--- src/rtl/asrm_irq_ctrl.sv ---
// External interrupt request controller: synchronises, glitch-filters and latches
// four request pins, and presents masked pending requests to the CPU core.
module asrm_irq_ctrl #(
  parameter int                  wordsize    = 16,
  parameter logic [wordsize-1:0] BASE_ADDR   = 16'hFF00,
  parameter int                  SYNC_STAGES = 2,
  parameter int                  FILTER_LEN  = 3
) (
  input  logic                clk,
  input  logic                reset,
  input  logic [3:0]          irq_in,
  input  logic [wordsize-1:0] addr,
  input  logic [wordsize-1:0] bus_wdata,
  input  logic                write_en,
  output logic [wordsize-1:0] bus_rdata,
  output logic                bus_sel,
  output logic [3:0]          ext_int
);

  logic [SYNC_STAGES-1:0] sync_q [4];
  logic [3:0] synced;
  logic [3:0] filtered;
  logic [3:0] active;
  logic [3:0] active_prev;
  logic [3:0] pending;
  logic [3:0] enable;
  logic [3:0] mode;
  logic [3:0] polarity;
  logic [3:0] rd_val;
  logic [3:0] w1c;
  logic [wordsize-1:0] off;
  logic [2:0] reg_idx;
  logic wr;
  logic unused_wdata;

  assign unused_wdata = ^bus_wdata[wordsize-1:4];

  always_ff @(posedge clk or negedge reset) begin
    if (!reset) begin
      for (int i = 0; i < 4; i++) sync_q[i] <= '0;
    end else begin
      for (int i = 0; i < 4; i++) sync_q[i] <= {sync_q[i][SYNC_STAGES-2:0], irq_in[i]};
    end
  end

  always_comb begin
    synced = '0;
    for (int i = 0; i < 4; i++) synced[i] = sync_q[i][SYNC_STAGES-1];
  end

  // The filtered level only follows synced after FILTER_LEN consecutive disagreeing cycles
  if (FILTER_LEN > 0) begin : g_filter
    localparam int CW = $clog2(FILTER_LEN + 1);
    localparam logic [CW-1:0] CNT_LAST = CW'(FILTER_LEN - 1);
    logic [CW-1:0] cnt [4];
    logic [3:0] filt_q;

    always_ff @(posedge clk or negedge reset) begin
      if (!reset) begin
        filt_q <= '0;
        for (int i = 0; i < 4; i++) cnt[i] <= '0;
      end else begin
        for (int i = 0; i < 4; i++) begin
          if (synced[i] == filt_q[i]) begin
            cnt[i] <= '0;
          end else if (cnt[i] == CNT_LAST) begin
            filt_q[i] <= synced[i];
            cnt[i]    <= '0;
          end else begin
            cnt[i] <= cnt[i] + CW'(1);
          end
        end
      end
    end

    assign filtered = filt_q;
  end else begin : g_bypass
    assign filtered = synced;
  end

  assign active = filtered ^ polarity;

  assign off     = addr - BASE_ADDR;
  assign reg_idx = off[2:0];
  assign bus_sel = (addr >= BASE_ADDR) && (off <= wordsize'(4));
  assign wr      = write_en && bus_sel;
  assign w1c     = (wr && reg_idx == 3'd0) ? bus_wdata[3:0] : 4'h0;

  always_comb begin
    rd_val = 4'h0;
    if (bus_sel) begin
      case (reg_idx)
        3'd0:    rd_val = pending;
        3'd1:    rd_val = enable;
        3'd2:    rd_val = mode;
        3'd3:    rd_val = polarity;
        3'd4:    rd_val = active;
        default: rd_val = 4'h0;
      endcase
    end
    bus_rdata = {{(wordsize-4){1'b0}}, rd_val};
  end

  always_ff @(posedge clk or negedge reset) begin
    if (!reset) begin
      enable   <= 4'h0;
      mode     <= 4'hF;
      polarity <= 4'h0;
    end else if (wr) begin
      case (reg_idx)
        3'd1:    enable   <= bus_wdata[3:0];
        3'd2:    mode     <= bus_wdata[3:0];
        3'd3:    polarity <= bus_wdata[3:0];
        default: ;
      endcase
    end
  end

  // In edge mode a new edge beats a simultaneous clear; level mode simply tracks the line
  always_ff @(posedge clk or negedge reset) begin
    if (!reset) begin
      active_prev <= 4'h0;
      pending     <= 4'h0;
      ext_int     <= 4'h0;
    end else begin
      active_prev <= active;
      for (int i = 0; i < 4; i++) begin
        if (mode[i]) pending[i] <= (active[i] & ~active_prev[i]) | (pending[i] & ~w1c[i]);
        else         pending[i] <= active[i];
      end
      ext_int <= pending & enable;
    end
  end

endmodule

--- config.mk ---
export PLATFORM = ihp-sg13g2
export DESIGN_NAME = asrm_irq_ctrl
export DESIGN_NICKNAME = d
export VERILOG_FILES = /design/src/rtl/asrm_irq_ctrl.sv
export SDC_FILE = /design/constraint.sdc
export NUM_CORES = 1
export LEC_CHECK = 0
export BUFFER_PORTS_ARGS = -buffer_cell sg13g2_buf_2
export CORE_MARGIN = 25
export CORE_UTILIZATION = 52
export CTS_CLUSTER_SIZE = 4
export DETAILED_ROUTE_END_ITERATION = 8
export PLACE_DENSITY = 0.81
export SLEW_MARGIN = 20
export SYNTH_ARGS = -nofsm -noshare
export SYNTH_HDL_FRONTEND = slang
export SYNTH_SLANG_ARGS = --single-unit
export TNS_END_PERCENT = 20
--- constraint.sdc ---
create_clock -name clk -period 1.2 [get_ports clk]
set_input_delay 0.06 -clock clk [delete_from_list [all_inputs] [get_ports clk]]
set_output_delay 0.06 -clock clk [all_outputs]
set_load 0.05 [all_outputs]
==> flow_summary.toml, run 1 <==
[status]
outcome = "complete, no violations"

[floorplan]
die_x_um = 134
row_count = 21
fp.dieArea_um2 = 17900
start_util_pct = 55.3
pin_count = 60
nWellTaps = 0
die_h_um = 134
core-area_um2 = 6590

[power_and_ir_drop]
vdd_drop_max_mv = 5.50
power_leakage_nw = 170
p_per_area_nw_per_um2 = 807

[layout]
diodes = 0
reg.largest.list = "g_filter.cnt: 8 flops, sync_q: 8 flops"
area_delta_synth_final_pct = 16.8
layout_commonest_cell = "dfrbpq_1"
nNetsFinal = 289
nFillCells = 319
design_area_um2 = 4260
drive_above_1_share_pct = 19.4
final_cell_mix = "44 x dfrbpq_1, 37 x buf_2, 22 x inv_1"

[route]
wirelength_metal2_um = 3220
drc = 0
drtPass1Iterations = 4
via_per_inst = 5.57
highest_layer = "Metal4"
wl_per_cell_um = 24.9
routed_wirelength_um = 6270
route.antenna.remaining_nets = 0
wl_metal3_um = 2910
vias = 1404
drtIter0Drc = 57
metal4_length_um = 137

[grt]
grt_max_degree = 9
grt_antenna_before_repair = 0
grt_pass1_vias = 1511
grt_pass1_wl_um = 9760
grt.overflow.total = 0
grt_use_total_pct = 5.04

[logic_synthesis]
yosysSeqAreaShare_pct = 59.1
avgSynthCellArea_um2 = 19.3
synth_top_area_share_pct = 59.1
yosysTopAreaCell = "dfrbpq_1"
synthesis.area_um2 = 3650
synth.distinct_cells = 26
synthTopCellsByArea = "dfrbpq_1 59%, mux2_1 9.0%, o21ai_1 3.0%, buf_1 2.8%, inv_1 2.7%"
ys_ff_latch = 44
synth_cells = 189
yosys_warnings = 1

[worst_setup_path]
required_ns = 1.14
path_cells = "xor2_1, a22oi_1, or2_1, a21oi_1, buf_4"
critPathArrivalTime_ns = 1.03
crit_family = "flip-flops"
cp-end-kind = "output port"
start_kind = "register"
crit_path_max_fanout = 3
crit_buf_inv = 1
criticalPathCategory = "reg -> out"
slowest_stage = "dfrbpq_1"
cpPeakStageDelay_ns = 0.22

[timing]
drv_fanout = 0
slew_violations = 0
skew_ns = 0.00198
fmax_mhz = 921
finalSetupViolations = 0
fin_setup_tns_ns = 0
hold_viol = 0
period_share_pct = 90.5
worstMarginPinSlew_ns = 0.216
relSlewSlack_pct = 91.4
fin_crit_ns = 1.09
grt_setup_unrepaired = "no"

[clock_tree]
cts-buffers-inserted = 9
clock_sinks = 44
tritoncts = "built"
cts-root-buf = "buf_4"
path_clk_slew_ns = 0.04
clk_latency_ns = 0.22
h-tree-depth = 3
clockBufferDepth = 2

[placement]
portBuffers = 35
placed_cell_area_um2 = 4030
gp_congestion = 0.567
hpwl_um = 5070

[run]
max_cap_viol_count = 0

[hold_path]
hold_class = "in -> reg"
==> through the flow <==
stage | setup WS [ns] | utilization (%) | cells | hold WS (ns) | power [mW]
finish | 0.114 | 64.6 | 252 | 0.0472 | 3.44
global route | 0.00376 | 64.6 | 252 | 0.0291 | 3.58
CTS | 0.0478 | 64.4 | 251 | 0.0414 | 3.45
detailed placement | 0.101 | 61.1 | 234 | 0.151 | 2.85
global placement | 0.114 | 61.1 | 234 | 0.151 | 2.83
floorplan | 0.0958 | - | 200 | 0.0922 | 2.73
==> timing repair <==
item | in CTS | in global routing
resized for setup | 0 | 1
endpoints found under the hold margin | 4 | 0
setup buffers | 0 | 1
endpoints found under the setup margin | 0 | 2
hold buffers | 4 | 0
==> cells by family (layout without fill, tap and decap cells) <==
family	Yosys count	after routing	share of synthesized area, %
AND/OR/NAND/NOR	58	58	15.7
XOR/XNOR	8	8	3.19
buffers and inverters	36	88	6.62
other	1	12	0.199
multiplexers	18	18	8.96
AO/OA/AOI/OAI	24	24	6.17
flip-flops	44	44	59.1
==> final timing paths <==
path | end | startpoint | cells after the start | slack, ns
max | bus_rdata[2] | filtered[2] | 5 | 0.11
max in group asynchronous | g_filter.cnt[1] | reset | 3 | 0.78
min | polarity[0] | bus_wdata[0] | 2 | 0.05
min in group asynchronous | ext_int[2] | reset | 1 | 0.07
min reg2reg | sync_q[3] | sync_q[2] | 0 | 0.20
max reg2reg | pending[0] | polarity[0] | 4 | 0.48
==> layout make-up <==
class                   instances  area (um^2)  area share (%)
clock buffers                   9          131            3.07
multi-input cells             108         1240            29.1
tie cells                      12         87.1            2.05
inverters                      18         98.0            2.30
clock inverters                 4         21.8           0.511
flip-flops and latches         44         2160            50.6
repair buffers                 57          524            12.3
==> synth_stat cells <==
cell type,instances
xor2_1,4
nor2_1,3
nand4_1,4
buf_4,1
xnor2_1,4
nand2b_1,9
mux2_1,18
or2_2,1
a22oi_1,4
nor2b_1,6
or4_1,3
nor4_1,4
dfrbpq_1,44
or3_1,1
and2_1,5
nand2_1,2
inv_1,18
o21ai_1,12
nor3_1,10
buf_1,14
nand3b_1,2
a21oi_1,8
nor4_2,1
or2_1,7
buf_2,3
tielo,1
==> power by group <==
part	internal [mW]	switching (mW)
registers	2.30	0.110
clock network	0.285	0.305
logic	0.218	0.219
total	2.80	0.634
==> layer usage <==
| metal | track usage [%] | vias up |
|---|---|---|
| Metal2 | 12.3 | 598 |
| Metal4 | 0 | 0 |
| Metal3 | 8.29 | 29 |
| Metal5 | 0 | - |
| Metal1 | - | 777 |
Power figures use the tool's default switching activity.
==> run 2, diff against run 1 <==
--- a/config.mk
+++ b/config.mk
@@ -7,10 +7,10 @@
 export LEC_CHECK = 0
 export BUFFER_PORTS_ARGS = -buffer_cell sg13g2_buf_2
 export CORE_MARGIN = 25
-export CORE_UTILIZATION = 52
+export CORE_UTILIZATION = 56
 export CTS_CLUSTER_SIZE = 4
 export DETAILED_ROUTE_END_ITERATION = 8
-export PLACE_DENSITY = 0.81
+export PLACE_DENSITY = 0.86
 export SLEW_MARGIN = 20
 export SYNTH_ARGS = -nofsm -noshare
 export SYNTH_HDL_FRONTEND = slang
==> constraint.sdc (replaced) <==
create_clock -name clk -period 1.3 [get_ports clk]
set_input_delay 0.065 -clock clk [delete_from_list [all_inputs] [get_ports clk]]
set_output_delay 0.065 -clock clk [all_outputs]
set_load 0.005 [all_outputs]
==> flow_summary.toml, run 2 (same netlist as run 1, synthesis figures left out) <==
[grt]
grt.overflow.total = 0
grt_pass1_wl_um = 9660
grt_antenna_before_repair = 0
grt_use_total_pct = 5.18
grt_max_degree = 9
grt_pass1_vias = 1516

[floorplan]
start_util_pct = 60.1
pin_count = 60
core-area_um2 = 6060
row_count = 20
die_h_um = 131
fp.dieArea_um2 = 17100
nWellTaps = 0
die_x_um = 131

[layout]
diodes = 0
area_delta_synth_final_pct = 16.2
layout_commonest_cell = "dfrbpq_1"
final_cell_mix = "44 x dfrbpq_1, 37 x buf_2, 22 x inv_1"
drive_above_1_share_pct = 19.2
reg.largest.list = "g_filter.cnt: 8 flops, sync_q: 8 flops"
nNetsFinal = 287
design_area_um2 = 4240

[placement]
hpwl_um = 4930
portBuffers = 35
placed_cell_area_um2 = 4020
gp_congestion = 0.576

[hold_path]
hold_class = "in -> reg"

[status]
outcome = "complete, no violations"

[worst_setup_path]
slowest_stage = "or4_1"
required_ns = 1.24
path_cells = "buf_2, nand4_1, or2_2, or4_1, a21oi_1, buf_2"
cp-end-kind = "output port"
critPathArrivalTime_ns = 0.99
cpPeakStageDelay_ns = 0.29
crit_path_max_fanout = 6
criticalPathCategory = "in -> out"
start_kind = "input pin"
cpMostUsedCell = "buf_2"

[run]
max_cap_viol_count = 0

[timing]
skew_ns = 0.00465
grt_setup_unrepaired = "no"
fmax_mhz = 944
worstMarginPinSlew_ns = 0.219
drv_fanout = 0
fin_crit_ns = 1.06
finalSetupViolations = 0
slew_violations = 0
relSlewSlack_pct = 91.3
fin_setup_tns_ns = 0
hold_viol = 0
period_share_pct = 81.5

[clock_tree]
clk_latency_ns = 0.22
path_clk_slew_ns = 0.04
clock_sinks = 44
postCtsSetupRepairBufs = 0
clockBufferDepth = 2
h-tree-depth = 3
cts-buffers-inserted = 9
cts-root-buf = "buf_4"
tritoncts = "built"

[power_and_ir_drop]
p_per_area_nw_per_um2 = 740
power_leakage_nw = 139
vdd_drop_max_mv = 4.91

[route]
wl_per_cell_um = 24.9
drc = 0
via_per_inst = 5.69
drtIter0Drc = 57
routed_wirelength_um = 6220
drtPass1Iterations = 4
vias = 1423
route.antenna.remaining_nets = 0
==> run 2: cell count changes in the layout (fill, tap and decap cells not counted), sizes merged <==
cell	change
buf	-2
==> run 2: where the power goes <==
part           switching, mW  internal [mW]
Clock                  0.282          0.263
Combinational          0.169          0.197
Sequential             0.102           2.12
==> run 2: final cells by class <==
cell class,instances,area [um^2]
Sequential cell,44,2160
Fill cell,272,1820
Timing Repair Buffer,55,503
Inverter,18,98.0
Multi-Input combinational cell,108,1240
Tie cell,12,87.1
Clock inverter,4,21.8
Clock buffer,9,131
==> run 2: stage by stage <==
step / power (mW) / utilization (%) / cells / setup WS [ns] / hold WS [ns]
floorplan: 2.49 / - / 200 / 0.338 / 0.0972
global route: 3.27 / 69.9 / 250 / 0.153 / 0.0216
CTS: 3.16 / 69.9 / 250 / 0.239 / 0.0339
detailed placement: 2.60 / 66.3 / 233 / 0.205 / 0.157
global placement: 2.58 / 66.3 / 233 / 0.231 / 0.156
finish: 3.14 / 69.9 / 250 / 0.241 / 0.0442
==> run 2: worst max-delay path, delay by kind of cell <==
kind / cells / cell delay [ns]
buffers and inverters: 2 / 0.15
AO/OA/AOI/OAI: 1 / 0.10
AND/OR/NAND/NOR: 3 / 0.68
==> run 2: metal layers <==
layer | vias up | share of wire (%) | routed length, um | GRT usage, %
Metal1 | 772 | - | - | -
Metal2 | 625 | 52 | 3240 | 12.6
Metal3 | 26 | 47 | 2900 | 8.57
Metal4 | 0 | 1.4 | 84 | 0
Metal5 | - | 0 | 0 | 0
==> run 2: worst paths after layout <==
kind,startpoint,to,slack [ns],cells past startpoint
max,addr[14],bus_rdata[3],0.24,6
min,bus_wdata[3],polarity[3],0.04,2
max reg2reg,filtered[0],pending[0],0.67,3
min reg2reg,sync_q[6],sync_q[7],0.20,0
max in group asynchronous,reset,mode[1],0.79,3
min in group asynchronous,reset,sync_q[2],0.08,1
==> run 2: timing repair <==
| action | CTS | global route |
|---|---|---|
| resized for setup | 0 | 0 |
| hold buffers | 4 | 0 |
| endpoints found under the hold margin | 4 | 0 |
==> run 3, diff against run 2 <==
--- a/config.mk
+++ b/config.mk
@@ -7,10 +7,10 @@
 export LEC_CHECK = 0
 export BUFFER_PORTS_ARGS = -buffer_cell sg13g2_buf_2
 export CORE_MARGIN = 25
-export CORE_UTILIZATION = 56
+export CORE_UTILIZATION = 52
 export CTS_CLUSTER_SIZE = 4
 export DETAILED_ROUTE_END_ITERATION = 8
-export PLACE_DENSITY = 0.86
+export PLACE_DENSITY = 0.81
 export SLEW_MARGIN = 20
 export SYNTH_ARGS = -nofsm -noshare
 export SYNTH_HDL_FRONTEND = slang
==> constraint.sdc (replaced) <==
create_clock -name clk -period 1.1 [get_ports clk]
set_input_delay 0.055 -clock clk [delete_from_list [all_inputs] [get_ports clk]]
set_output_delay 0.055 -clock clk [all_outputs]
set_load 0.005 [all_outputs]
==> flow_summary.toml, run 3 (same netlist as run 1, synthesis figures left out) <==
[status]
outcome = "complete, no violations"

[floorplan]
row_count = 21
nWellTaps = 0
fp.dieArea_um2 = 17900
core-area_um2 = 6590
die_x_um = 134
die_h_um = 134
start_util_pct = 55.3
pin_count = 60

[layout]
nNetsFinal = 292
drive_above_1_share_pct = 20.0
area_delta_synth_final_pct = 17.4
layout_commonest_cell = "dfrbpq_1"
reg.largest.list = "g_filter.cnt: 8 flops, sync_q: 8 flops"
layout.cells.non_filler = 255
design_area_um2 = 4280
diodes = 0
final_cell_mix = "39 x dfrbpq_1, 35 x buf_2, 22 x inv_1"

[timing]
fmax_mhz = 978
relSlewSlack_pct = 91.5
skew_ns = 0.00526
fin_crit_ns = 1.02
slew_violations = 0
drv_fanout = 0
grt_setup_unrepaired = "yes"
hold_viol = 0
finalSetupViolations = 0
period_share_pct = 92.9
worstMarginPinSlew_ns = 0.213

[worst_setup_path]
critPathArrivalTime_ns = 0.97
crit_path_max_fanout = 3
worstRegToRegCells = 4
r2r_end = "pending[0]"
cp-end-kind = "output port"
r2r_start = "filtered[0]"
startpoint = "filtered[0]"
criticalPathCategory = "reg -> out"
reg2reg_slack_ns = 0.38
start_kind = "register"
required_ns = 1.04
timing.critical_path.to = "bus_rdata[0]"

[clock_tree]
cts-buffers-inserted = 9
clock_sinks = 44
h-tree-depth = 3
path_clk_slew_ns = 0.04
tritoncts = "built"
cts-root-buf = "buf_4"
clk_latency_ns = 0.23
clockBufferDepth = 2

[route]
routed_wirelength_um = 6340
via_per_inst = 5.77
vias = 1472
wl_per_cell_um = 24.9
drc = 0
drtIter0Drc = 90
route.antenna.remaining_nets = 0
drtPass1Iterations = 4

[grt]
grt_antenna_before_repair = 0
grt_use_total_pct = 5.00
grt_pass1_wl_um = 9760
grt_max_degree = 9
grt_pass1_vias = 1532
grt.overflow.total = 0

[placement]
placed_cell_area_um2 = 4030
hpwl_um = 5060
gp_congestion = 0.564
portBuffers = 35
dp_cells = 235

[power_and_ir_drop]
power_leakage_nw = 168
vdd_drop_max_mv = 6.65
p_per_area_nw_per_um2 = 877

[hold_path]
holdCritStartpoint = "bus_wdata[3]"
hold_class = "in -> reg"

[run]
max_cap_viol_count = 0
run 3: cell types whose count changed in the layout (fill, tap and decap cells not counted):
cell / before / now
buf_2: 37 / 35
dfrbpq_1: 44 / 39
dfrbpq_2: 0 / 5
buf_1: 14 / 21
run 3: report_power, final:
part           total, mW  internal [mW]  switching (mW)
logic              0.458          0.248           0.209
registers           2.64           2.52           0.122
clock network      0.650          0.311           0.339
run 3: routing by layer:
layer	vias to the layer above	GRT usage, %	wire [um]
Metal1	779	-	-
Metal2	663	12.1	3190
Metal3	28	8.31	3020
Metal4	2	0	110
Metal5	-	0	12
run 3: cell type report:
cell class | instances | area, um^2
multi-input cells | 108 | 1240
inverters | 18 | 98.0
tie cells | 12 | 87.1
repair buffers | 60 | 535
clock buffers | 9 | 131
flip-flops and latches | 44 | 2160
clock inverters | 4 | 21.8
fillers | 328 | 2310
run 3: how the worst min path moves through the flow:
stage	cells past startpoint	endpoint	slack [ns]
after floorplan	0	sync_q[0]	0.09
after global placement	1	sync_q[2]	0.15
after detailed placement	1	sync_q[6]	0.15
after CTS	2	enable[2]	0.03
after global routing	2	polarity[2]	0.01
final	2	polarity[3]	0.03
run 3: worst max-delay path: stages (launching register included):
cell      delay [ns]
dfrbpq_2        0.21
xor2_1          0.16
a22oi_1         0.08
or2_1           0.12
a21oi_1         0.08
buf_2           0.10
run 3: per-stage QoR:
| step | hold slack [ns] | setup TNS, ns | setup WS, ns | util (%) | power (mW) |
|---|---|---|---|---|---|
| 2_1_floorplan | 0.0872 | 0 | 0.148 | - | 2.94 |
| 6_report | 0.0341 | 0 | 0.0777 | 64.9 | 3.75 |
| 3_3_place_gp | 0.146 | 0 | 0.0585 | 61.1 | 3.05 |
| 3_5_place_dp | 0.146 | 0 | 0.0410 | 61.1 | 3.08 |
| 4_1_cts | 0.0259 | 0 | 0.0418 | 64.4 | 3.72 |
| 5_1_grt | 0.0148 | -0.00389 | -0.00389 | 64.9 | 3.90 |
run 3: timing repair:
action | in CTS | in global routing
hold buffers | 4 | 0
resized for setup | 0 | 5
setup buffers | 0 | 3
endpoints found under the hold margin | 4 | 0
setup endpoints to repair | 0 | 3
